--- config.mk ---
export PLATFORM = ihp-sg13g2
export DESIGN_NAME = clk_div_multi
export DESIGN_NICKNAME = d
export VERILOG_FILES = /design/src/rtl/clk_div_multi.sv
export SDC_FILE = /design/constraint.sdc
export NUM_CORES = 1
export LEC_CHECK = 0
export ABC_CLOCK_PERIOD_IN_PS = 3900
export BUFFER_PORTS_ARGS = -buffer_cell sg13g2_buf_1
export CORE_MARGIN = 20
export CORE_UTILIZATION = 35
export CTS_CLUSTER_DIAMETER = 80
export DETAILED_ROUTE_END_ITERATION = 8
export HOLD_SLACK_MARGIN = 0.1
export PLACE_DENSITY = 0.51
export SYNTH_ARGS = -nofsm -noshare
export SYNTH_HDL_FRONTEND = slang
export SYNTH_SLANG_ARGS = --single-unit
export TNS_END_PERCENT = 20
--- constraint.sdc ---
create_clock -name clk -period 3.9 [get_ports clk]
set_clock_uncertainty 0.2 [all_clocks]
set_input_delay 0.78 -clock clk [delete_from_list [all_inputs] [get_ports clk]]
set_output_delay 0.78 -clock clk [all_outputs]
set_load 0.02 [all_outputs]
--- src/rtl/clk_div_multi.sv ---
// Multi-channel clock divider / enable generator with shadowed, wrap-aligned
// divisor reloads and a global phase-realignment strobe.
module clk_div_multi #(
  parameter int                NCH      = 3,
  parameter int                CW       = 16,
  parameter logic [NCH*CW-1:0] DIV_INIT = {16'd8, 16'd11520, 16'd360},
  parameter int                SW       = 2
) (
  input  logic           clk,
  input  logic           rst,
  input  logic           div_wr,
  input  logic [SW-1:0]  div_sel,
  input  logic [CW-1:0]  div_val,
  input  logic           sync,
  output logic [NCH-1:0] clk_out,
  output logic [NCH-1:0] ce_out,
  output logic [NCH-1:0] pend
);

  logic [CW-1:0] cnt     [NCH];
  logic [CW-1:0] div_n   [NCH];
  logic [CW-1:0] shadow  [NCH];

  logic [CW-1:0]  cnt_nxt    [NCH];
  logic [CW-1:0]  div_n_nxt  [NCH];
  logic [CW-1:0]  shadow_nxt [NCH];
  logic [NCH-1:0] pend_nxt;
  logic [NCH-1:0] clk_nxt;
  logic [NCH-1:0] ce_nxt;
  logic [CW-1:0]  wr_val;

  // Divisors below 2 cannot produce a square wave, so they are stored as 2.
  assign wr_val = (div_val < CW'(2)) ? CW'(2) : div_val;

  always_comb begin
    // NOTE: every always_comb output gets a default first so no path leaves it unassigned (no latch).
    pend_nxt = pend;
    clk_nxt  = '0;
    ce_nxt   = '0;
    for (int i = 0; i < NCH; i++) begin
      logic hit;
      logic wrap;
      hit  = div_wr && (div_sel == SW'(i));
      wrap = (cnt[i] == div_n[i] - CW'(1));

      cnt_nxt[i]    = cnt[i] + CW'(1);
      div_n_nxt[i]  = div_n[i];
      shadow_nxt[i] = hit ? wr_val : shadow[i];

      // A write landing on the wrap or sync cycle takes effect with the new period.
      if (sync || wrap) begin
        cnt_nxt[i]   = '0;
        div_n_nxt[i] = shadow_nxt[i];
        pend_nxt[i]  = 1'b0;
      end else if (hit) begin
        pend_nxt[i]  = 1'b1;
      end

      // Outputs are registered copies of the next-cycle count comparisons.
      ce_nxt[i]  = (cnt_nxt[i] == div_n_nxt[i] - CW'(1));
      clk_nxt[i] = (cnt_nxt[i] >= (div_n_nxt[i] >> 1));
    end
  end

  always_ff @(posedge clk) begin
    // NOTE: sequential state uses non-blocking assignments only, so every flop samples pre-edge values.
    if (rst) begin
      for (int i = 0; i < NCH; i++) begin
        cnt[i]    <= '0;
        div_n[i]  <= DIV_INIT[i*CW +: CW];
        shadow[i] <= DIV_INIT[i*CW +: CW];
      end
      pend    <= '0;
      clk_out <= '0;
      ce_out  <= '0;
    end else begin
      for (int i = 0; i < NCH; i++) begin
        cnt[i]    <= cnt_nxt[i];
        div_n[i]  <= div_n_nxt[i];
        shadow[i] <= shadow_nxt[i];
      end
      pend    <= pend_nxt;
      clk_out <= clk_nxt;
      ce_out  <= ce_nxt;
    end
  end

endmodule

; ---- Word level (Yosys, flattened, before mapping)
; Memories as Yosys holds them, arrays and structs flattened.
; Cells that the tools add are included.
[totals]
regBits = 9
out_inout_bits = 9
mem_bits_rw = 144
in_bits = 22
mem_count = 3
wordCells = 70
[memory_table]
columns = memory, depth, word_bits, read_ports, rd_clocked_by_memory_dff, write_ports, line_no
row1 = cnt, 3, 16, 3, 0, 3, 20  ; logic [CW-1:0] cnt [NCH];
row2 = div_n, 3, 16, 3, 0, 3, 21  ; logic [CW-1:0] div_n [NCH];
row3 = shadow, 3, 16, 3, 0, 3, 22  ; logic [CW-1:0] shadow [NCH];
[classes]
bitwise_logic = 9
n_eq_ne = 8
n_addsub = 9
reduce_logical = 10
n_lt_le_gt_ge = 4
mux = 22
[ops]
columns = op, count
row1 = $mux 16, 19
row2 = $eq 16x16->1, 6
row3 = $sub 16x1->16 const B, 6
row4 = $add 16x1->16 const B, 3
row5 = $ge 16x15->1, 3
row6 = $lt 16x2->1 const B, 1
row7 = $or 1x1->1, 9
row8 = $reduce_or 2->1, 3
row9 = $logic_and 1x1->1, 3
row10 = $logic_or 1x1->1, 3
row11 = $mux 1, 3
row12 = $eq 2x1->1 const B, 1
row13 = $eq 2x2->1 const B, 1
row14 = $logic_not 2->1, 1

; ---- Longest topological paths before layout
; Gate-level depths: netlist (run 1).
[logic_depth]
word_depth = 6
ltp_mapped = 17
ltp_nobuf = 11

; ---- Worst setup path after synthesis (run 1)
; OpenSTA, ideal clock, no wires.
[synth_timing]
kind = input-to-reg
startpoint = input div_sel[1]
endpoint = register ce_out[2]
n_path_buf = 2
setup_slack_ps = 1197
cell_stages = 13
setup_ps = 135
t_arrival_ps = 2368
required_time_ps = 3565
cell_sequence = buf_1 > nand3b_1 > buf_1 > mux2_1 > nor4_1 > nand2_1 > nor4_1 > nand2b_1 > mux2_1 > mux2_1 > a22oi_1 > or3_1 > nor4_2
[synth_between]
elab_chain_cells = 6
[synth_rtl]
columns = element, line_no
row1 = "start, declared", 12  ; input logic [SW-1:0] div_sel,
row2 = $eq 2x2->1, 43  ; hit = div_wr && (div_sel == SW'(i));
row3 = $logic_and 1x1->1, 43
row4 = $mux 16, 48  ; shadow_nxt[i] = hit ? wr_val : shadow[i];
row5 = $mux 16, 51  ; if (sync || wrap) begin
row6 = $sub 16x1->16, 60  ; ce_nxt[i] = (cnt_nxt[i] == div_n_nxt[i] - CW'(1));
row7 = $eq 16x16->1, 60
row8 = "end signal, assigned", 84  ; ce_out <= ce_nxt;
row9 = "end, declared", 16  ; output logic [NCH-1:0] ce_out,
; No other way between the ends.
; A chain may end at the register's enable or synchronous reset.

==> impl.org, run 1 <==
** Detailed routing
- Dividing the detail-routed via count by the number of cells gives 6.00.
- WL/cell :: 26.0 um
- Uppermost metal layer occupied by signal nets :: Metal4
- The detailed router put a total of 21.9 mm of wire on Metal2.
- The detailed router finished its first iteration with 377 violations.
- After detailed routing, the number of remaining DRC violations is 0.
- Wire segments on Metal4 add up to 702 um in the final route.
- For this block, the routed nets add up to 41.7 mm of wire.
- DRT Pass-1 Iters :: 4
- DR vias :: 9616
- Summed over all nets, wire length on Metal3 after detailed routing comes to 19.1 mm.
- In this run the remaining antenna-violating nets after routing total 0.

** Global route
- For this run the aggregate overflow at the end of global routing stands at 0.
- Entering global routing, the biggest net connects 17 pins.
- Initial antenna violation count :: 0
- For this run, the total global-route usage over all layers was measured as 6.90%.
- The first global-routing pass estimated 65.3 mm of wire.
- Via count of the first global-routing pass :: 10100

** Setup path
- Max Fanout on Critical Path :: 8
- STA classifies the critical path startpoint as a flop.
- STA puts the critical path data required time at 3940 ps.
- The startpoint identified for the worst register-to-register timing path is div_n[0][32]$_SDFF_PP0_.
- STA classifies the critical path endpoint as a flop.
- Setup Crit Path Kind :: flop to flop
- Arrival time at the worst endpoint :: 3120 ps
- Crit. Startpoint :: div_n[0][32]$_SDFF_PP0_

** CTS
- Clk sinks :: 153
- In this run, CTS created clock tree buffers numbering 49.
- In this run the post-CTS setup repair buffer count came out at 0.
- Number of H-tree levels :: 5
- CTS placed an instance of buf_8 at the clock tree root.
- CTS clock-pin slew for the worst setup and hold paths :: 30 ps
- No sink is reached through more buffers than the 3 on the longest clock path.
- Clock insertion delay at the later pin of the skew report :: 370 ps
- TritonCTS built the clock tree.

** Die
- During tapcell insertion the tool placed 0 well taps.
- Initial Utilization :: 35.7%
- Row count :: 63
- Die outline area :: 79900 um^2
- Pin placement for this block handled 31 I/O pins.
- Core region area :: 57700 um^2
- The floorplan step set the die height to 283 um.
- Die Span X :: 283 um

** Placement
- Routability-driven placement finished with a final weighted congestion of 0.469.
- HPWL reported at the end of detailed placement :: 32.5 mm
- Buffers placed on the I/O ports in this run total 30.

** Yosys
- Synthesis inferred 153 register bits.
- Library cells used by synthesis :: 34
- Summed over all instances, the cell type with the most area after synthesis is dfrbpq_1.
- The mapped netlist covers 20600 um^2.
- For this run, the register share of the synthesized area comes to 36.4%.
- Synth Area per Inst :: 14.6 um^2
- Synthesized instance count :: 1408
- Yosys attributes the largest share of cell area to dfrbpq_1 (36%), mux2_1 (9.7%), xnor2_1 (6.0%).
- Synthesis Warnings :: 4
- The synthesized design devotes to its leading area cell type 36.4% of total area.

** Timing
- Final count of hold timing violations :: 0
- The worst pin sits at a relative slew slack of 84.2%.
- Setup violations remaining at the end of the flow were counted as 0.
- Minimum hold slack :: 94.6 ps
- The worst path needs 3080 ps of the cycle, external delays included.
- Static timing analysis puts the maximum clock frequency at 0.324 GHz.
- Setup repair after global routing left no endpoint under its margin.
- Period Utilization, post-route :: 79.1%
- For the pin with the worst max-slew slack, the measured transition is 397 ps.
- Pins over their fanout limit :: 1
- Aggregate negative setup slack :: 0 ps
- The number of slew-limit violations in the final report came to 0.

** Final layout
- From synthesis to final layout, the design area changed by 11.4%.
- Final-stage net count :: 1621
- Commonest cells after routing, fill and taps aside :: nor2_1 (157), dfrbpq_1 (153), tiehi (153), buf_1 (113), mux2_1 (110)
- Seq. cell area :: 7500 um^2
- Summing all multi-input logic gate instances after layout gives 11700 um^2.
- Antenna diode count :: 0
- Leading cell type in the layout, fill and taps excluded :: nor2_1
- After filler insertion, the fill cell instance count of the layout stands at 3678.
- Fraction of final layout cells with drive strength greater than 1 :: 3.43%

** Flow run
- Max-cap violations in this run came to 0.

** Worst hold path
- Launch instance of the worst min-delay path :: pend[2]$_SDFFE_PP0P_
- Worst Hold Class :: flop to flop

** Power and ir drop
- For this design the ratio of total power to cell area is 187 nW/um^2.
- IR analysis of the VDD net gives a maximum drop of 5.57 mV.
- In this run the static leakage power is 2260 nW.

** Status
- Result of the run :: finished, violations left
- Violated checks :: max-fanout violations
[through the flow]
step | area, um^2 | cells | setup slack [ps] | total power [W] | util [%]
after detailed placement | 21400 | 1545 | 664 | 0.00251 | 37.0
after global placement | 21400 | 1545 | 708 | 0.00251 | 37.0
after CTS | 23000 | 1604 | 810 | 0.00433 | 39.8
final | 23000 | 1604 | 816 | 0.00429 | 39.8
after global routing | 23000 | 1604 | 519 | 0.00444 | 39.8
after floorplan | 21700 | 1560 | 1200 | 0.00244 | -
[where the power goes]
part           internal, W  switching [W]
Combinational     0.000137       0.000188
Sequential         0.00215      0.0000220
Clock              0.00122       0.000573
Total              0.00351       0.000782
[per-layer routing]
| metal | GRT usage [%] | vias up |
|---|---|---|
| Metal1 | - | 5142 |
| Metal2 | 16.4 | 4360 |
| Metal3 | 11.6 | 114 |
| Metal4 | 0.0805 | 0 |
| Metal5 | 0 | - |
[cell families after synthesis]
kind of cell | Yosys count | share of synthesized area [%]
xor gates and xnor gates | 134 | 9.44
and+or+nand+nor | 664 | 29.3
AOI/OAI and AO/OA | 180 | 8.57
other | 1 | 0.0352
DFF | 153 | 36.4
buffers and inverters | 166 | 6.63
muxes | 110 | 9.69
[synthesized netlist by cell type (all sizes together)]
library cell	number
mux2	110
xor2	49
a21oi	74
a221oi	14
a22oi	14
nand2b	56
or2	34
nor4	36
nor2b	84
nand2	77
xnor2	85
nand3	51
buf	128
and2	20
inv	38
dfrbpq	153
and4	11
nand3b	18
a21o	9
or3	10
nor3	61
tiehi	1
nor2	157
o21ai	69
or4	15
nand4	27
and3	7
[worst max-delay path, cell delays in order (launching register included)]
cell,delay (ps)
dfrbpq_1,240
or4_1,270
nor4_1,230
mux2_1,220
nor4_1,240
nand4_1,300
nor2b_2,200
buf_1,170
buf_1,180
buf_1,170
mux2_1,170
nor4_1,170
a21oi_1,80
nor4_2,120
[state kept, by name (all words and copies together), names as in the netlist]
signal / cells
ce_out: 3
clk_out: 3
cnt: 48
div_n: 48
pend: 3
shadow: 48
[path summary, 6_finish.rpt]
kind	slack [ps]	cells after the start	to
worst max-delay path	820	13	ce_out[2]$_SDFF_PP0_
worst min-delay path	90	2	pend[2]$_SDFFE_PP0P_
worst max register to register	820	13	ce_out[2]$_SDFF_PP0_
worst min register to register	90	2	pend[2]$_SDFFE_PP0P_
[area by class of cell]
cell class              instances  share of cell area [%]
inverters                      38                   0.901
multi-input cells            1088                    51.1
tie cells                     153                    4.84
clock buffers                  49                    6.55
repair buffers                116                    3.79
clock inverters                 7                   0.166
flip-flops and latches        153                    32.6
[timing repair]
action | CTS | global route
resized for setup | 0 | 0
endpoints found under the hold margin | 3 | 0
hold buffers | 3 | 0
Note: power is estimated with default switching activity, not from simulation.
==> run 2, diff against run 1 <==
ABC_AREA = 1   (was default)
ABC_CLOCK_PERIOD_IN_PS = 3200   (was 3900)
clock period = 3.2 ns   (was 3.9 ns; I/O delays follow)
==> impl.org, run 2 <==
** Global route
- The global-route wire length before repair is 66.3 mm (was 65.3 mm).
- The global router's overall resource usage is 7.24% (was 6.90%).
- Via count of the first global-routing pass :: 11000 (was 10100)
- Aggregate global routing overflow :: 0 (unchanged)
- The maximum number of pins on one net before global-route repair was 17 (unchanged).
- Initial antenna violation count :: 0 (unchanged)

** Yosys
- The count of cell types in the netlist was 30 (was 34).
- Mapped Area :: 19300 um^2 (was 20600 um^2)
- Combinational family with the most area after synthesis :: simple AND/OR/NAND/NOR gates (unchanged)
- Complex-gate fraction of the synthesized area :: 8.23% (was 8.57%)
- Part of the Yosys area used for sequential elements :: 38.9% (was 36.4%)
- Top_reg_cell synth :: dfrbpq_1 (unchanged)
- Area fraction of the dominant cell type after synthesis :: 38.9% (was 36.4%)
- Most used standard cell by instance count after synthesis :: nand2_1 (was nor2_1)
- Area contributors post-synth :: dfrbpq_1 (39%), nand2_1 (13%), nor2_1 (12%) (was dfrbpq_1 (36%), mux2_1 (9.7%), xnor2_1 (6.0%))
- The post-synthesis mux area share is 0% (was 9.69%).
- Count of state elements after synthesis :: 153 (unchanged)
- Area share of and/or/nand/nor cells after synthesis :: 37.2% (was 29.3%)
- The average cell area after synthesis came to 12.1 um^2 (was 14.6 um^2).
- The xor/xnor share of the synthesized area came to 6.33% (was 9.44%).
- Cell type contributing the most total cell area after synthesis :: dfrbpq_1 (unchanged)
- Synthesis Warnings :: 4 (unchanged)
- Synthesized instance count :: 1587 (was 1408)
- Synth top cells by count :: nand2_1 (332), nor2_1 (328), inv_1 (212) (was nor2_1 (157), dfrbpq_1 (153), mux2_1 (110))

** Die
- Number of well-tap cells placed :: 0 (unchanged)
- Die outline area :: 75400 um^2 (was 79900 um^2)
- The die outline height came to 275 um (was 283 um).
- The floorplan core area came to 54000 um^2 (was 57700 um^2).
- IO Pins :: 31 (unchanged)
- The number of rows in the core area came to 61 (was 63).
- Die Span X :: 275 um (was 283 um)
- Initial Utilization :: 35.7% (about the same)

** Detailed routing
- The final antenna-violating net count was 0 (unchanged).
- Remaining routing DRC violations :: 0 (unchanged)
- DRT Pass-1 Iters :: 4 (unchanged)
- Total wire length after detailed routing :: 40.6 mm (was 41.7 mm)
- Initial drt markers :: 317 (was 377)
- DR vias :: 10600 (was 9616)
- Vias per inst :: 4.89 (was 6.00)
- WL/cell :: 18.7 um (was 26.0 um)

** Timing
- The number of failing hold endpoints at the final stage is 0 (unchanged).
- The max-fanout violation count was 1 (unchanged).
- The minimum setup slack in the final design was -341 ps (was 816 ps).
- The worst slew slack as a fraction of its limit came to 89.3% (was 84.2%).
- The transition time at the pin with the least slew margin was 268 ps (was 397 ps).
- Final Max Tran Viols :: 0 (unchanged)
- The shortest period the worst path allows is 3540 ps (was 3080 ps).
- Period Utilization, post-route :: 111% (was 79.1%)
- Fmax :: 0.282 GHz (was 0.324 GHz)
- The final setup violation count was 5 (was 0).
- Setup repair after global routing missed its margin: yes (was no).

** Power and ir drop
- LEAKAGE :: 1890 nW (was 2260 nW)
- The cell area power density was 218 nW/um^2 (was 187 nW/um^2).
- Peak supply drop :: 5.27 mV (was 5.57 mV)

** Setup path
- The largest driver fanout on the critical path is 3 (was 8).
- The kind of critical path is flop to flop (unchanged).
- The element type at the critical path end is a flop (unchanged).
- Slowest stage cell, crit path :: dfrbpq_2 (was nand4_1)
- The critical path data arrival time came to 3590 ps (was 3120 ps).
- The data required time of the critical path was 3250 ps (was 3940 ps).
- The largest stage delay on the critical path was 180 ps (was 300 ps).
- Number of cell instances on the worst register-to-register path :: 38 (was 13)
- Critical Path Most Common Cell :: nand3_1
- The category of the worst setup path launch point was a flop (unchanged).

** Final layout
- Largest registers: cnt: 48 flops, div_n: 48 flops, shadow: 48 flops (unchanged).
- Commonest cells after routing, fill and taps aside :: buf_1 (410), nand2_1 (320), nor2_1 (316), inv_1 (218), tiehi (153) (was nor2_1 (157), dfrbpq_1 (153), tiehi (153), buf_1 (113), mux2_1 (110))
- Growth of design area from synthesis to finish :: 29.4% (was 11.4%)
- The most common library cell in the layout ignoring fill and taps is buf_1 (was nor2_1).
- The final standard cell utilization of the core is 46.2% (was 39.8%).
- Final-stage net count :: 2195 (was 1621)
- The number of inserted diodes came to 0 (unchanged).
- Fraction of final layout cells with drive strength greater than 1 :: 7.07% (was 3.43%)
- The area of all placed cells without fillers is 24900 um^2 (was 23000 um^2).

** CTS
- TritonCTS clock tree :: done (unchanged)
- The insertion delay of the later-clocked pin in the worst-skew pair was 380 ps (was 370 ps).
- Clk sinks :: 153 (unchanged)
- The number of hold buffers added after cts came to 0 (was 3).
- CTS Buf Count :: 49 (unchanged)
- Number of H-tree levels :: 5 (unchanged)
- CTS clock-pin slew for the worst setup and hold paths :: 30 ps (about the same)
- The largest buffer count on any clock path is 3 (unchanged).
- The cell chosen for the clock root is buf_8 (unchanged).

** Flow run
- The number of violations of the max-capacitance limit came to 0 (unchanged).

** Status
- Result of the run :: finished, violations left (unchanged)
- Violated checks :: max-fanout violations, negative setup slack (was max-fanout violations)

** Placement
- The total placed instance area came to 23100 um^2 (was 21400 um^2).
- HPWL reported at the end of detailed placement :: 33.2 mm (was 32.5 mm)
- The number of buffer cells added on primary ports came to 30 (unchanged).
- The global placer's final weighted congestion came to 0.508 (was 0.469).

** Worst hold path
- The worst hold path depth came to 2 (unchanged).
- The type of the most critical hold path was flop to flop (unchanged).
## run 2: changes by cell type in the layout (fill, tap and decap cells not counted), sizes merged, moves of 34 or more
cell / previous run / this run
inv: 45 / 220
buf: 162 / 505
or2: 34 / 0
nor2: 157 / 337
nand3: 51 / 92
nand2: 77 / 336
xor2: 49 / 8
mux2: 110 / 0
nor2b: 84 / 13
## run 2: worst paths after layout
| path | start | endpoint | slack, ps |
|---|---|---|---|
| worst min register to register | shadow[0][37]$_SDFF_PP0_ | shadow[0][37]$_SDFF_PP0_ | 130 |
| worst min-delay path | shadow[0][37]$_SDFF_PP0_ | shadow[0][37]$_SDFF_PP0_ | 130 |
| worst max-delay path | div_n[0][17]$_SDFF_PP0_ | ce_out[1]$_SDFF_PP0_ | -340 |
| worst max register to register | div_n[0][17]$_SDFF_PP0_ | ce_out[1]$_SDFF_PP0_ | -340 |
## run 2: final cells by class
type,count,area [um^2]
clock buffer,49,1500
clock inverter,7,38.1
fill,3502,29100
inverter,213,1170
multi-input combinational,1147,10100
sequential,153,7500
tie,153,1110
timing repair buffer,456,3490
## run 2: cell families after synthesis
group | Yosys count
compound gates | 157
simple gates | 906
other cells | 1
flops | 153
buf+inv | 286
xor+xnor | 84
## run 2: metrics by stage
step	setup TNS (ps)	instances	total power (W)	setup WS [ps]	hold slack, ps
floorplan	-131	1739	0.00303	-66.4	79.6
global placement	-1360	2104	0.00322	-544	123
detailed placement	-1720	2104	0.00323	-573	126
CTS	-1400	2167	0.00546	-460	133
global route	-3340	2178	0.00564	-669	155
finish	-965	2178	0.00543	-341	131
## run 2: per-layer routing
metal | routed length [um] | vias up | share of wire [%] | track usage, %
Metal1 | - | 6109 | - | -
Metal4 | 700 | 2 | 1.7 | 0.113
Metal3 | 18300 | 78 | 45 | 12.0
Metal5 | 1 | - | 0.0025 | 0
Metal2 | 21600 | 4457 | 53 | 17.3
## run 2: worst max-delay path, delay by kind of cell, from the launching register on
family        cells  cell delay, ps
buf+inv          10             830
flops             1             180
simple gates     28            2220
## run 2: where the power goes
| part | internal, W | total, W | switching (W) |
|---|---|---|---|
| combinational | 0.000228 | 0.000566 | 0.000338 |
| clock | 0.00149 | 0.00221 | 0.000718 |
| sequential | 0.00264 | 0.00266 | 0.0000188 |
## run 2: what timing repair did
action / in CTS / in global routing
cloned: 0 / 0
endpoints found under the setup margin: 6 / 12
setup buffers: 7 / 12
pin swaps: 13 / 34
gates resized for setup: 20 / 34
==> run 3, diff against run 2 <==
ABC_CLOCK_PERIOD_IN_PS = 4100   (was 3200)
clock period = 4.1 ns   (was 3.2 ns; I/O delays follow)
==> impl.org, run 3 (same netlist as run 2, synthesis figures left out) <==
** Status
- Result of the run :: finished, violations left (unchanged)
- Violated checks :: max-fanout violations (was max-fanout violations, negative setup slack)

** Global route
- The global-route wire length before repair is 60.2 mm (was 66.3 mm).
- The total congestion overflow after global routing came to 0 (unchanged).
- The global router's overall resource usage was 6.64% (was 7.24%).
- The initial antenna violation count is 0 (unchanged).
- The via count of the first global-routing pass came to 9827 (was 11000).
- The maximum number of pins on one net before global-route repair is 17 (unchanged).

** Setup path
- The cell with the most instances on the worst path was nand3_1 (unchanged).
- The critical path data arrival time came to 3840 ps (was 3590 ps).
- The data required time of the critical path came to 4150 ps (was 3250 ps).
- The largest driver fanout on the critical path was 7 (was 3).
- Critical path startpoint category :: flop (unchanged)
- The kind of critical path is flop to flop (unchanged).
- Slowest stage cell, crit path :: dfrbpq_1 (was dfrbpq_2)
- Crit. End Element :: flop (unchanged)
- The largest stage delay on the critical path was 220 ps (was 180 ps).

** Die
- The tap cell count came to 0 (unchanged).
- The number of rows in the core area came to 61 (unchanged).
- The number of placed I/O pins was 31 (unchanged).
- The initial core utilization is 35.7% (unchanged).
- Core region area :: 54000 um^2 (unchanged)
- Die Span X :: 275 um (unchanged)
- Die outline area :: 75400 um^2 (unchanged)
- The die outline height is 275 um (unchanged).

** Flow run
- The number of violations of the max-capacitance limit is 0 (unchanged).

** Detailed routing
- Initial drt markers :: 432 (was 317)
- The post-detailed-routing wire length came to 37.7 mm (was 40.6 mm).
- Routed length on Metal4 :: 466 um (was 700 um)
- DR vias :: 9657 (was 10600)
- The count of TritonRoute iterations in the first routing pass was 4 (unchanged).
- The post-route Metal2 wirelength was 19.5 mm (was 21.6 mm).
- The total length of routed Metal3 wires is 17.7 mm (was 18.3 mm).
- The detailed-route vias per instance was 5.21 (was 4.89).
- The number of DRC violations after detailed routing came to 0 (unchanged).
- The average wire per cell in the routed design is 20.4 um (was 18.7 um).
- Residual antenna-violating net count after detailed routing :: 0 (unchanged)

** Final layout
- Final cell count without fillers :: 1852 (was 2178)
- Antenna diode count :: 0 (unchanged)
- Commonest cells after routing, fill and taps aside: nand2_1 (331), nor2_1 (327), inv_1 (219), dfrbpq_1 (153), tiehi (153) (was buf_1 (410), nand2_1 (320), nor2_1 (316), inv_1 (218), tiehi (153)).
- The final-layout fill cell count came to 3547 (was 3502).
- Growth of design area from synthesis to finish :: 15.7% (was 29.4%)
- The area of all placed cells without fillers came to 22300 um^2 (was 24900 um^2).
- The fraction of final layout cells sized beyond drive strength 1 is 5.08% (was 7.07%).
- The most common library cell in the layout ignoring fill and taps is nand2_1 (was buf_1).
- Final-stage net count :: 1869 (was 2195)
- Largest registers :: cnt: 48 flops, div_n: 48 flops, shadow: 48 flops (unchanged)

** Power and ir drop
- Total Power Consumption :: 0.00415 W (was 0.00543 W)
- Pwr/cell area :: 186 nW/um^2 (was 218 nW/um^2)
- LEAKAGE :: 2050 nW (was 1890 nW)
- Peak supply drop :: 3.32 mV (was 5.27 mV)

** CTS
- Number of H-tree levels :: 5 (unchanged)
- Clock Tree Root :: buf_8 (unchanged)
- The clock tree from TritonCTS was done (unchanged).
- The number of hold buffers added after cts is 0 (unchanged).
- Clk sinks :: 153 (unchanged)
- The insertion delay of the later-clocked pin in the worst-skew pair came to 370 ps (was 380 ps).
- The largest buffer count on any clock path was 3 (unchanged).
- The clock transition time at the flip-flop clock pins of the worst setup and hold paths was 30 ps (about the same).
- The CTS buffer count is 49 (unchanged).

** Timing
- The post-route clock period utilization came to 92.4% (was 111%).
- The shortest period the worst path allows came to 3790 ps (was 3540 ps).
- The final worst hold slack was 118 ps (was 131 ps).
- The worst slew slack as a fraction of its limit is 85.1% (was 89.3%).
- The transition time at the pin with the least slew margin came to 373 ps (was 268 ps).
- Fmax :: 0.264 GHz (was 0.282 GHz)
- The number of failing hold endpoints at the final stage is 0 (unchanged).
- Final number of setup-violating endpoints :: 0 (was 5)
- The number of slew-limit violations in the final report is 0 (unchanged).
- The max-fanout violation count came to 1 (unchanged).

** Worst hold path
- The type of the most critical hold path is flop to flop (unchanged).

** Placement
- The number of buffer cells added on primary ports is 30 (unchanged).
- The placed wire-length estimate after detailed placement came to 30.1 mm (was 33.2 mm).
- Number of placed cells counting well taps :: 1774 (was 2104)
- The global placer's final weighted congestion is 0.514 (was 0.508).
- Standard cell area after detailed placement :: 20600 um^2 (was 23100 um^2)
run 3: cell count changes in the layout (fill, tap and decap cells not counted), moves of 5 or more:
cell / delta
nand2_1: +11
buf_2: -21
buf_1: -296
nor2_2: -11
nand2_2: -11
buf_8: -5
nor2_1: +11
run 3: through the flow:
stage	util, %	setup TNS [ps]	setup WS, ps
after floorplan	-	0	834
after global placement	38.1	0	257
after detailed placement	38.1	0	153
after CTS	40.9	0	98.4
after global routing	41.3	-20.6	-19.4
final	41.3	0	311
run 3: metal layers:
metal	part of all wire, %	vias up	global-route usage (%)
Metal3	47	101	11.7
Metal4	1.2	0	0
Metal1	-	5427	-
Metal2	52	4129	15.2
Metal5	0	-	0
run 3: worst max-delay path: cells and delay by family (launching register included):
kind          cells  cell delay, ps
xor+xnor          1              80
flops             1             220
simple gates     25            2780
buf+inv           3             380
run 3: area by class of cell:
type	count	area, um^2	area share (%)
sequential	153	7500	33.6
tie	153	1110	4.98
inverter	213	1160	5.22
clock inverter	7	38.1	0.171
clock buffer	49	1500	6.75
timing repair buffer	130	978	4.39
multi-input combinational	1147	10000	44.9
run 3: report_power, final:
| group | internal [W] | switching, W | total (W) |
|---|---|---|---|
| logic | 0.000128 | 0.000235 | 0.000364 |
| registers | 0.00206 | 0.0000201 | 0.00208 |
| clock network | 0.00116 | 0.000544 | 0.00171 |
run 3: worst paths after layout:
check / from / to / slack, ps / cells past startpoint
setup / recovery: div_n[0][1]$_SDFF_PP0_ / ce_out[0]$_SDFF_PP0_ / 310 / 29
setup reg to reg: div_n[0][1]$_SDFF_PP0_ / ce_out[0]$_SDFF_PP0_ / 310 / 29
hold reg to reg: cnt[0][16]$_SDFF_PP0_ / cnt[0][16]$_SDFF_PP0_ / 120 / 1
hold / removal: cnt[0][16]$_SDFF_PP0_ / cnt[0][16]$_SDFF_PP0_ / 120 / 1
run 3: what timing repair did:
action / CTS / global route
gates resized for setup: 0 / 9
setup buffers: 0 / 22
setup endpoints to repair: 0 / 6
